File: src/rtl/cspi_pkg.sv
// Shared encodings for the SPI command controller: FSM state codes, command
// layout and the fixed return bytes.
package cspi_pkg;

  localparam logic [2:0] ST_IDLE     = 3'd0;
  localparam logic [2:0] ST_WR_DATA  = 3'd1;
  localparam logic [2:0] ST_WR_SUM   = 3'd2;
  localparam logic [2:0] ST_WR_REQ   = 3'd3;
  localparam logic [2:0] ST_RD_REQ   = 3'd4;
  localparam logic [2:0] ST_RD_DUMMY = 3'd5;

  localparam int         CMD_WR_BIT = 7;
  localparam logic [7:0] RD_TO_VAL  = 8'hEE;
  localparam logic [7:0] CTRL_Q_RST = 8'hFF;

  // States in which the controller is waiting on the SPI master for a byte.
  function automatic logic is_frame_state(input logic [2:0] st);
    return (st == ST_WR_DATA) || (st == ST_WR_SUM) || (st == ST_RD_DUMMY);
  endfunction

endpackage

File: src/rtl/cspi_cmd_ctrl_if.sv
// Register-file bus between the SPI command controller (master) and the
// register file (slave).
interface cspi_cmd_ctrl_if;
  // reg_wr / reg_rd are levels held by the master until reg_ack (one cycle,
  // slave) or until the master gives up; reg_rdata is valid only with reg_ack.
  logic [6:0] reg_addr;
  logic [7:0] reg_wdata;
  logic       reg_wr;
  logic       reg_rd;
  logic [7:0] reg_rdata;
  logic       reg_ack;

  modport master (output reg_addr, reg_wdata, reg_wr, reg_rd,
                  input  reg_rdata, reg_ack);
  modport slave  (input  reg_addr, reg_wdata, reg_wr, reg_rd,
                  output reg_rdata, reg_ack);
endinterface

File: src/rtl/cyc_timer.sv
// Cycle timer: counts enabled cycles and pulses tc on the LIMIT-th one.
// clr has priority over en and suppresses tc.
module cyc_timer #(
  parameter int LIMIT = 255
) (
  input  logic clk,
  input  logic rst,
  input  logic clr,
  input  logic en,
  output logic tc
);
  localparam int            CW   = (LIMIT > 1) ? $clog2(LIMIT) : 1;
  localparam logic [CW-1:0] LAST = CW'(LIMIT - 1);

  logic [CW-1:0] cnt;

  assign tc = en && !clr && (cnt == LAST);

  always_ff @(posedge clk) begin
    if (rst || clr) begin
      cnt <= '0;
    end else if (en) begin
      cnt <= tc ? '0 : cnt + CW'(1);
    end
  end
endmodule

File: src/rtl/cspi_cmd_ctrl.sv
// SPI command decoder driving a register-file bus. Optional write checksum
// byte is built in when CSPI_CMD_SUM_EN is defined.
module cspi_cmd_ctrl
  import cspi_pkg::*;
#(
  parameter int FRAME_TO = 1_000_000,
  parameter int ACK_TO   = 255
) (
  input  logic                    clk_sys,
  input  logic                    rst,
  input  logic [7:0]              ctrl_data,
  input  logic                    ctrl_dvld,
  output logic [7:0]              ctrl_q,
  output logic                    ctrl_qvld,
  cspi_cmd_ctrl_if.master         reg_bus,
  output logic [7:0]              err_cnt,
  output logic                    busy,
  output logic [2:0]              dbg_state
);
  logic [2:0] state;
  logic [7:0] q_r, wdata_r, err_r;
  logic [6:0] addr_r;
  logic       qvld_r, wr_r, rd_r;
  logic       in_frame, in_req, frame_tc, ack_tc, sum_bad, err_ev;

  assign in_frame = is_frame_state(state);
  assign in_req   = (state == ST_WR_REQ) || (state == ST_RD_REQ);

  // A received byte restarts the frame timer; an ack stops the ack timer.
  cyc_timer #(.LIMIT(FRAME_TO)) u_frame_tmr (
    .clk(clk_sys), .rst(rst), .clr(!in_frame || ctrl_dvld), .en(in_frame), .tc(frame_tc)
  );
  cyc_timer #(.LIMIT(ACK_TO)) u_ack_tmr (
    .clk(clk_sys), .rst(rst), .clr(!in_req || reg_bus.reg_ack), .en(in_req), .tc(ack_tc)
  );

`ifdef CSPI_CMD_SUM_EN
  assign sum_bad = (state == ST_WR_SUM) && ctrl_dvld &&
                   (ctrl_data != ({1'b1, addr_r} ^ wdata_r));
`else
  assign sum_bad = 1'b0;
`endif

  // Coinciding error sources collapse into a single increment.
  assign err_ev = frame_tc || ack_tc || (in_req && ctrl_dvld) || sum_bad;

  always_ff @(posedge clk_sys) begin
    if (rst) begin
      state   <= ST_IDLE;
      q_r     <= CTRL_Q_RST;
      qvld_r  <= 1'b0;
      addr_r  <= '0;
      wdata_r <= '0;
      wr_r    <= 1'b0;
      rd_r    <= 1'b0;
    end else begin
      qvld_r <= 1'b0;
      case (state)
        ST_IDLE: begin
          if (ctrl_dvld) begin
            addr_r <= ctrl_data[6:0];
            if (ctrl_data[CMD_WR_BIT]) begin
              state <= ST_WR_DATA;
            end else begin
              state <= ST_RD_REQ;
              rd_r  <= 1'b1;
            end
          end
        end
        ST_WR_DATA: begin
          if (ctrl_dvld) begin
            wdata_r <= ctrl_data;
`ifdef CSPI_CMD_SUM_EN
            state   <= ST_WR_SUM;
`else
            state   <= ST_WR_REQ;
            wr_r    <= 1'b1;
`endif
          end else if (frame_tc) begin
            state <= ST_IDLE;
          end
        end
`ifdef CSPI_CMD_SUM_EN
        ST_WR_SUM: begin
          if (ctrl_dvld) begin
            if (sum_bad) begin
              state <= ST_IDLE;
            end else begin
              state <= ST_WR_REQ;
              wr_r  <= 1'b1;
            end
          end else if (frame_tc) begin
            state <= ST_IDLE;
          end
        end
`endif
        ST_WR_REQ: begin
          if (reg_bus.reg_ack || ack_tc) begin
            wr_r  <= 1'b0;
            state <= ST_IDLE;
          end
        end
        ST_RD_REQ: begin
          // The master always gets a return byte, even when the read times out.
          if (reg_bus.reg_ack || ack_tc) begin
            rd_r   <= 1'b0;
            q_r    <= reg_bus.reg_ack ? reg_bus.reg_rdata : RD_TO_VAL;
            qvld_r <= 1'b1;
            state  <= ST_RD_DUMMY;
          end
        end
        ST_RD_DUMMY: begin
          if (ctrl_dvld || frame_tc) state <= ST_IDLE;
        end
        default: state <= ST_IDLE;
      endcase
    end
  end

  always_ff @(posedge clk_sys) begin
    if (rst) begin
      err_r <= '0;
    end else if (err_ev && (err_r != 8'hFF)) begin
      err_r <= err_r + 8'd1;
    end
  end

  assign ctrl_q            = q_r;
  assign ctrl_qvld         = qvld_r;
  assign reg_bus.reg_addr  = addr_r;
  assign reg_bus.reg_wdata = wdata_r;
  assign reg_bus.reg_wr    = wr_r;
  assign reg_bus.reg_rd    = rd_r;
  assign err_cnt           = err_r;
  assign busy              = (state != ST_IDLE);
  assign dbg_state         = state;
endmodule

File: src/flat_wrapper.sv
// flat-port wrapper written by rule: the top's interface ports become plain ports
module cspi_cmd_ctrl_flat import cspi_pkg::*;
#(
  parameter int FRAME_TO = 1_000_000,
  parameter int ACK_TO   = 255
)
  (clk_sys, rst, ctrl_data, ctrl_dvld, ctrl_q, ctrl_qvld, err_cnt, busy, dbg_state, reg_bus_reg_addr, reg_bus_reg_wdata, reg_bus_reg_wr, reg_bus_reg_rd, reg_bus_reg_rdata, reg_bus_reg_ack);
  cspi_cmd_ctrl_if reg_bus_i ();
  input  logic clk_sys;
  input  logic rst;
  input  logic [7:0] ctrl_data;
  input  logic ctrl_dvld;
  output logic [7:0] ctrl_q;
  output logic ctrl_qvld;
  output logic [7:0] err_cnt;
  output logic busy;
  output logic [2:0] dbg_state;
  output wire logic [$bits(reg_bus_i.reg_addr)-1:0] reg_bus_reg_addr;
  output wire logic [$bits(reg_bus_i.reg_wdata)-1:0] reg_bus_reg_wdata;
  output wire logic [$bits(reg_bus_i.reg_wr)-1:0] reg_bus_reg_wr;
  output wire logic [$bits(reg_bus_i.reg_rd)-1:0] reg_bus_reg_rd;
  input wire logic [$bits(reg_bus_i.reg_rdata)-1:0] reg_bus_reg_rdata;
  input wire logic [$bits(reg_bus_i.reg_ack)-1:0] reg_bus_reg_ack;
  assign reg_bus_reg_addr = reg_bus_i.reg_addr;
  assign reg_bus_reg_wdata = reg_bus_i.reg_wdata;
  assign reg_bus_reg_wr = reg_bus_i.reg_wr;
  assign reg_bus_reg_rd = reg_bus_i.reg_rd;
  assign reg_bus_i.reg_rdata = reg_bus_reg_rdata;
  assign reg_bus_i.reg_ack = reg_bus_reg_ack;
  cspi_cmd_ctrl #(.FRAME_TO(FRAME_TO), .ACK_TO(ACK_TO)) u_core (.clk_sys(clk_sys), .rst(rst), .ctrl_data(ctrl_data), .ctrl_dvld(ctrl_dvld), .ctrl_q(ctrl_q), .ctrl_qvld(ctrl_qvld), .reg_bus(reg_bus_i), .err_cnt(err_cnt), .busy(busy), .dbg_state(dbg_state));
endmodule
File: config.mk
export PLATFORM = ihp-sg13g2
export DESIGN_NAME = cspi_cmd_ctrl_flat
export DESIGN_NICKNAME = d
export VERILOG_FILES = /design/src/rtl/cspi_pkg.sv /design/src/rtl/cspi_cmd_ctrl_if.sv /design/src/rtl/cyc_timer.sv /design/src/rtl/cspi_cmd_ctrl.sv /design/src/flat_wrapper.sv
export SDC_FILE = /design/constraint.sdc
export NUM_CORES = 1
export LEC_CHECK = 0
export ABC_CLOCK_PERIOD_IN_PS = 2570
export BUFFER_PORTS_ARGS = -buffer_cell sg13g2_buf_2
export CORE_MARGIN = 20
export CORE_UTILIZATION = 48
export DETAILED_ROUTE_END_ITERATION = 7
export PLACE_DENSITY = 0.8
export SLEW_MARGIN = 10
export SYNTH_ARGS = -nofsm -noshare
export SYNTH_HDL_FRONTEND = slang
export SYNTH_SLANG_ARGS = --single-unit
File: constraint.sdc
create_clock -name clk_sys -period 2.57 [get_ports clk_sys]
set_clock_uncertainty 0.2 [all_clocks]
set_input_delay 0.6425 -clock clk_sys [delete_from_list [all_inputs] [get_ports clk_sys]]
set_output_delay 0.6425 -clock clk_sys [all_outputs]
set_load 0.005 [all_outputs]
==> run metrics, run 1 <==
CTS-repair resized insts=0; Post-Syn Area=5877 um^2; drt wl/cell=21.41 um; Final Max Slew Viols=0; crit share post-route=73.84%; row count=28; critical path type=reg2out; Synth top cells by count=dfrbpq_1, nand2_1, nor2_1; Vias per Instance=5.479; Die Ht=150.7 um; Max Fanout on Critical Path=7; critical path cell sequence=buf_1, nor3_1, inv_1, buf_2; Hold WS=0.09856 ns; CTS tree=done; crit path DAT=1.06 ns; fraction of layout cells with a size suffix above 1=14.79%; Worst Setup EP=busy; total CTS buffers=17; Reg area=3184 um^2; I/O Buffers=57; worst-case reg-to-reg path depth=5; CP Launch Type=register; Net Sw Frac=17.81%; Flop pwr share=59.9%; gpl congestion=0.4898; outcome=finished with violations; Die Width=150.7 um; Tmin final=1.898 ns; n_taps=0; pins over their fanout limit=1; RSZ-0062 raised after global routing=false; Post-Place Setup Slack=0.5977 ns; count of cell types in the netlist=29; P_sw=422.7 uW; Worst Path Buf+Inv=3; Core ar.=11680 um^2; PD cells=325.5 nW/um^2; Post-CTS Setup Inserts=0; maximum VDD drop=0.007901 V; Int Pwr=1950 uW; slew margin rel.=77.84%; clk sinks=65; vias in the first global route=2760; Final ANT Viol Nets=0; setup violators final=0; crit end category=primary output; drt first pass iters=5; worst skew pair latency=0.34 ns; part of the power in combinational logic=7.0%; initial drt markers=142; Leak Pwr=0.3060 uW; via count=2778; Routed WL=10860 um; Crit-path slowest cell=dfrbpq_1; post-layout worst setup margin=0.6724 ns; CTS clk-pin slew, worst paths=0.03 ns; Worst path depth=4; global-route wire length before repair=16940 um; final net count=514; Layout fillers=616; critical path required time=1.73 ns; DRC=0; total die area=22700 um^2; area grow syn2layout=24.08%; ant diodes=0; FMAX=527.0 MHz; Max Root-Sink Buffers=2; root buf cell=buf_4; gr usage total=6.698%; Final Power=2374 uW; most frequent cell after synthesis=dfrbpq_1; post-synthesis register bit count=65; reg2reg end=u_core.err_cnt[6]; dominant cell type by area after synthesis=dfrbpq_1; H-tree depth=4; I/O pins=58; failing checks=fanout limit; synth top area cells=dfrbpq_1, nand2_1, a21oi_1, nor2_1, xor2_1; initial antenna violation count=0; Syn. warnings=1; Top delay family on crit path=buffers and inverters; Seq/Total Area, Yosys=54.19%; Final Hold Viols=0; Initial Util=50.30%; Slew @ Worst Pin=0.5556 ns; Post-Syn Instances=356; r2r setup slk=0.79 ns; Sum Neg Setup Slack=0 ns; Post-CTS Hold Buffers=0; total congestion overflow=0; CP max stage delay=0.20 ns; multi-input logic area=2428 um^2; largest net degree at the start of global routing=17; Syn Area/Cell=16.51 um^2; Final HPWL DP=8433 um; maxcap violations=0; area share of the largest cell type after synthesis=54.19%; reg2reg start=u_core.u_frame_tmr.cnt[3]; HP Class=reg2reg; power share of the clock group=33.1%; Main synth FF type=dfrbpq_1; crit path launch=u_core.dbg_state[1]
layout by cell type, fill, tap and decap left out, drive strengths merged, types with 10 or more instances in the layout:
| master | count |
|---|---|
| buf | 86 |
| dfrbpq | 65 |
| tiehi | 65 |
| nand2 | 51 |
| inv | 39 |
| nor2 | 38 |
| a21oi | 30 |
| nand3 | 20 |
| xor2 | 17 |
| nand4 | 14 |
| o21ai | 13 |
| nor2b | 10 |
worst reg2reg max path: cells and delay by family (launching register included):
family / cells / stage delay (ns)
AO/OA/AOI/OAI: 2 / 0.37
AND/OR/NAND/NOR: 3 / 0.84
flip-flops: 1 / 0.21
worst min-delay path by stage:
stage	start	endpoint	slack, ns	depth (start not counted)
final	u_core.u_frame_tmr.cnt[0]	u_core.u_frame_tmr.cnt[0]	0.1	1
after global routing	u_core.ctrl_q[3]	u_core.ctrl_q[3]	0.12	2
after CTS	u_core.reg_bus.reg_wdata[1]	u_core.reg_bus.reg_wdata[1]	0.10	2
after detailed placement	u_core.reg_bus.reg_wdata[1]	u_core.reg_bus.reg_wdata[1]	0.09	2
after global placement	u_core.ctrl_q[7]	u_core.ctrl_q[7]	0.08	2
after floorplan	u_core.u_frame_tmr.cnt[0]	u_core.u_frame_tmr.cnt[0]	0.07	1
logic make-up after synthesis:
kind of cell    count (synthesis)  synth area share, %
other cells                     1               0.1235
compound gates                 53                8.578
xor+xnor                       21                5.187
mux                             8                2.470
buf+inv                        38                4.384
simple gates                  170                25.07
flops                          65                54.19
registers in the layout (all words and copies together) (netlist names):
register,flops
u_core.reg_bus.reg_wdata,8
u_core.u_frame_tmr.cnt,20
u_core.ctrl_qvld,1
u_core.reg_bus.reg_wr,1
u_core.err_cnt,8
u_core.reg_bus.reg_addr,7
u_core.ctrl_q,8
u_core.u_ack_tmr.cnt,8
u_core.reg_bus.reg_rd,1
u_core.dbg_state,3
layer usage:
| layer | global-route usage, % | wire (um) | vias up | share of wire, % |
|---|---|---|---|---|
| Metal1 | - | - | 1478 | - |
| Metal2 | 17.73 | 6125 | 1242 | 56 |
| Metal4 | 0 | 214 | 8 | 2.0 |
| Metal3 | 9.976 | 4482 | 50 | 41 |
| Metal5 | 0 | 34 | - | 0.31 |
final cells by class:
class / count / area share, %
multi-input cells: 252 / 33.29
clock inverters: 15 / 1.120
clock buffers: 17 / 5.374
flip-flops and latches: 65 / 43.67
inverters: 24 / 1.791
repair buffers: 69 / 8.286
tie cells: 65 / 6.469
power groups by stage:
stage / clock [uW] / sequential [uW] / combinational, uW
CTS: 801 / 1420 / 166
finish: 785 / 1420 / 167
global placement: 0 / 1430 / 162
floorplan: 0 / 1430 / 96.6
global route: 841 / 1420 / 188
detailed placement: 0 / 1430 / 166
per-stage QoR:
stage,instance area [um^2],std cells,util [%]
detailed placement,6819,475,58.35
finish,7292,507,62.41
global route,7292,507,62.41
global placement,6819,475,58.35
floorplan,6341,420,-
CTS,7292,507,62.41
Note: power is estimated with default switching activity, not from simulation.
==> run 2, diff against run 1 <==
Settings changed: ABC_CLOCK_PERIOD_IN_PS 2570 to 1600, PLACE_DENSITY 0.8 to 0.83.
Clock period 2.57 ns to 1.6 ns, I/O delays scaled along.
==> run 2 against run 1 <==
The flow still finishes with violations (fanout limit). Critical endpoint unchanged. Largest power group unchanged. Sequential power up 61%. Largest cell class unchanged. Clock power up 61%. Via count up 2.2%. First-iteration DRC count down 15%. Sequential cell count unchanged. Routed wire length up 1.2%. Global-route usage up 0.054 points.
==> run metrics, run 2 (synthesized netlist as in run 1, its figures left out) <==
outcome=finished with violations; failing checks=fanout limit; Routed WL=10980 um; H-tree depth=4; vias in the first global route=2820; Leak Pwr=0.2997 uW; multi-input logic area=2435 um^2; PD cells=516.8 nW/um^2; global-route wire length before repair=17100 um; critical path required time=1.00 ns; maximum VDD drop=0.007480 V; Final HPWL DP=8539 um; Reg area=3186 um^2; area grow syn2layout=25.96%; initial drt markers=121; maxcap violations=0; Vias per Instance=5.460; CP Launch Type=register; pins over their fanout limit=1; Max Root-Sink Buffers=2; Initial Util=50.30%; RSZ-0062 raised after global routing=false; Layout Cells excl Fill=520; FMAX=656.4 MHz; Core ar.=11680 um^2; crit share post-route=95.21%; Slew @ Worst Pin=0.3031 ns; gpl congestion=0.4606; CTS clk-pin slew, worst paths=0.03 ns; Largest Register=u_core.u_frame_tmr.cnt; ant diodes=0; root buf cell=buf_4; largest net degree at the start of global routing=17; initial antenna violation count=0; Sum Neg Setup Slack=0 ns; critical path type=reg2out; most frequent cells in the layout=tiehi, dfrbpq_1, buf_2, nand2_1, inv_1; max reg flops=20; worst skew pair latency=0.33 ns; Final Hold Viols=0; Final Max Slew Viols=0; crit end category=primary output; fraction of layout cells with a size suffix above 1=15.58%; Max Fanout on Critical Path=5; I/O Buffers=57; via count=2839; Die Ht=150.7 um; final net count=527; Cells after DPL=488; wire length on Metal2=6308 um; drt wl/cell=21.12 um; Tmin final=1.523 ns; gr usage total=6.752%; Finished Cell Area=7403 um^2; row count=28; total die area=22700 um^2; Metal3 WL post-DR=4330 um; HP Class=in2reg; total congestion overflow=0; setup violators final=0; slew margin rel.=87.91%; I/O pins=58; area post-placement=6915 um^2; n_taps=0; Hold WS=0.03557 ns; most common cell after layout, fill and taps aside=tiehi; Post-CTS Setup Inserts=0; Die Width=150.7 um; Post-CTS Hold Buffers=0; drt first pass iters=4; Final ANT Viol Nets=0; CTS tree=done; total CTS buffers=17; Layout fillers=611; DR WL Metal4=320 um; clk sinks=65; DRC=0; crit path DAT=0.92 ns
## run 2: cell count changes in the layout (fill, tap and decap cells not counted), sizes merged
cell  before  now
buf       86   99
## run 2: final cells by class
type	instances	share of cell area, %
Sequential cell	65	43.04
Timing Repair Buffer	82	9.534
Inverter	24	1.765
Multi-Input combinational cell	252	32.89
Clock buffer	17	5.294
Tie cell	65	6.373
Clock inverter	15	1.103
## run 2: routing by layer
metal | track usage (%) | part of all wire, %
Metal5 | 0 | 0.22
Metal4 | 0 | 2.9
Metal3 | 9.770 | 39
Metal2 | 18.24 | 57
## run 2: path summary, 6_finish.rpt
kind         slack [ns]  cells past startpoint                end                 startpoint
max                0.08                      4               busy        u_core.dbg_state[1]
max reg2reg        0.09                      6  u_core.err_cnt[6]  u_core.u_frame_tmr.cnt[4]
min                0.04                      3   u_core.ctrl_q[3]       reg_bus_reg_rdata[3]
min reg2reg        0.10                      2   u_core.ctrl_q[6]           u_core.ctrl_q[6]
## run 2: worst max-delay path: stages, from the launching register on
cell and delay, ns:
dfrbpq_2 0.21, buf_2 0.11, nor3_2 0.12, inv_1 0.08, buf_2 0.09
## run 2: power by group
| part | internal [uW] | switching [uW] | total, uW |
|---|---|---|---|
| clock network | 780 | 481 | 1260 |
| logic | 109 | 172 | 281 |
| registers | 2250 | 30.4 | 2280 |
## run 2: repair_timing
item / CTS / global route
cloned: 0 / 0
resized for setup: 1 / 4
pin swaps: 0 / 1
setup endpoints to repair: 1 / 4
## run 2: metrics by stage
stage          total power (uW)  setup WS [ns]  util [%]
3_5_place_dp               2578       0.007636     59.18
4_1_cts                    3842        0.01252     63.25
5_1_grt                    3955        0.01297     63.35
6_report                   3826        0.07657     63.35
2_1_floorplan              2453         0.2504         -
3_3_place_gp               2566        0.06912     59.18
==> run 3, diff against run 2 <==
Settings changed: ABC_AREA from default to 1, REMOVE_ABC_BUFFERS from default to 1.
==> run 3 against run 2 <==
The flow finishes with violations (fanout limit, setup timing). Non-clock buffer count is 15 higher. Design area increased by 0.76%. Critical path depth is 5 higher. Sequential share of layout area fell by 0.18 points. Worst hold slack better by 0.0017 ns. Sequential cell count is the same. Area after synthesis down 3.2%. Routed wire length grew 3.3%. Cell count grew 6.0%. Critical path type is now reg2reg. Largest power group unchanged. Highest routed layer is now Metal4.
==> run metrics, run 3 <==
total congestion overflow=0; Seq/Total Area, Yosys=55.98%; Sum Neg Setup Slack=-0.01177 ns; r2r setup slk=-0.01 ns; hold_sp=rst; ant diodes=0; Layout Cells excl Fill=551; reg2reg start=u_core.u_frame_tmr.cnt[5]; Slew @ Worst Pin=0.3393 ns; Max Root-Sink Buffers=2; Post-Place Setup Slack=-0.03833 ns; worst skew pair latency=0.33 ns; n_taps=0; vias in the first global route=2865; Die Width=148.9 um; fraction of layout cells with a size suffix above 1=20.51%; I/O pins=58; Final Power=4134 uW; outcome=finished with violations; CTS clk-pin slew, worst paths=0.03 ns; synth top area cells=dfrbpq_1, a21oi_1, nor2_1, nand2_1, inv_1; count of cell types in the netlist=27; Cells after DPL=507; PD cells=554.2 nW/um^2; Final Max Slew Viols=0; via count=2869; total CTS buffers=17; gr usage total=7.146%; HP Class=in2reg; Main synth FF type=dfrbpq_1; area grow syn2layout=31.13%; crit share post-route=100.7%; Synth top cells by count=dfrbpq_1, nor2_1, inv_1; Post-Syn Instances=367; Die Ht=148.9 um; failing checks=fanout limit, setup timing; crit end category=register; Syn. warnings=1; most frequent cell after synthesis=dfrbpq_1; RSZ-0062 raised after global routing=true; Core ar.=11480 um^2; Tmin final=1.612 ns; initial drt markers=202; initial antenna violation count=0; Max Fanout on Critical Path=4; max reg flops=20; setup violators final=1; global-route wire length before repair=17600 um; crit path DAT=1.63 ns; drt wl/cell=20.59 um; gpl congestion=0.5543; H-tree depth=4; Post-CTS Hold Buffers=0; Initial Util=49.54%; Final HPWL DP=8689 um; DRC=0; Syn Area/Cell=15.50 um^2; total die area=22160 um^2; I/O Buffers=57; area share of the largest cell type after synthesis=55.98%; slew margin rel.=86.47%; pins over their fanout limit=1; most common cell after layout, fill and taps aside=tiehi; root buf cell=buf_4; FMAX=620.4 MHz; CTS tree=done; post-layout worst setup margin=-0.01177 ns; crit path launch=u_core.u_frame_tmr.cnt[5]; Hold WS=0.03728 ns; Leak Pwr=0.2859 uW; clk sinks=65; maximum VDD drop=0.008253 V; most frequent cells in the layout=tiehi, inv_1, buf_2, dfrbpq_1, nor2_1; dominant cell type by area after synthesis=dfrbpq_1; post-synthesis register bit count=65; Final ANT Viol Nets=0; largest net degree at the start of global routing=17; final net count=558; Largest Register=u_core.u_frame_tmr.cnt; CP Launch Type=register; critical path required time=1.62 ns; row count=28; Final Hold Viols=0; Vias per Instance=5.207; Routed WL=11350 um; drt first pass iters=4; critical path type=reg2reg; maxcap violations=0; Post-Syn Area=5688 um^2
==> run 3: repair_timing <==
item                                    in CTS  in global routing
setup buffers                                1                 11
endpoints found under the setup margin       9                 32
resized for setup                            5                 20
pin swaps                                    1                  9
==> run 3: worst max-delay path, stage by stage, from the launching register on <==
cell	delay [ns]
dfrbpq_2	0.20
nand2_2	0.06
nor2_2	0.08
nand4_1	0.20
nor3_2	0.16
nand3_1	0.17
nor3_2	0.20
nand2_2	0.10
nand2b_2	0.04
nor2b_2	0.09
==> run 3: final cells by class <==
type,count,area [um^2]
Clock buffer,17,391.9
Clock inverter,15,81.65
Fill cell,599,4023
Inverter,49,277.6
Multi-Input combinational cell,243,2221
Sequential cell,65,3197
Tie cell,65,471.7
Timing Repair Buffer,97,818.3
==> run 3: where the power goes <==
group / total [uW] / switching (uW) / internal (uW)
registers: 2380 / 48.9 / 2330
logic: 482 / 301 / 182
clock network: 1270 / 487 / 781
==> run 3: path summary, 6_finish.rpt <==
kind | depth (start not counted) | endpoint
worst max-delay path | 9 | u_core.u_frame_tmr.cnt[19]
worst min-delay path | 2 | u_core.dbg_state[1]
worst max register to register | 9 | u_core.u_frame_tmr.cnt[19]
worst min register to register | 1 | u_core.u_frame_tmr.cnt[0]
==> run 3: cell families (layout without fill, tap and decap cells) <==
group	Yosys count	after routing	synth area share, %
AND/OR/NAND/NOR	157	157	23.38
AO/OA/AOI/OAI	79	79	12.76
flip-flops	65	65	55.98
buffers and inverters	58	178	5.965
XOR/XNOR	7	7	1.786
other	1	65	0.1276
==> run 3: through the flow <==
stage | area, um^2 | util, %
6_report | 7459 | 64.97
5_1_grt | 7459 | 64.97
4_1_cts | 7321 | 63.76
3_5_place_dp | 6808 | 59.29
3_3_place_gp | 6808 | 59.29
2_1_floorplan | 6086 | -
==> run 3: per-layer routing <==
| metal | vias up | GRT usage (%) | share of wire (%) | routed length [um] |
|---|---|---|---|---|
| Metal2 | 1242 | 19.26 | 58 | 6547 |
| Metal4 | 0 | 0 | 2.6 | 293 |
| Metal1 | 1554 | - | - | - |
| Metal5 | - | 0 | 0 | 0 |
| Metal3 | 73 | 10.43 | 40 | 4504 |
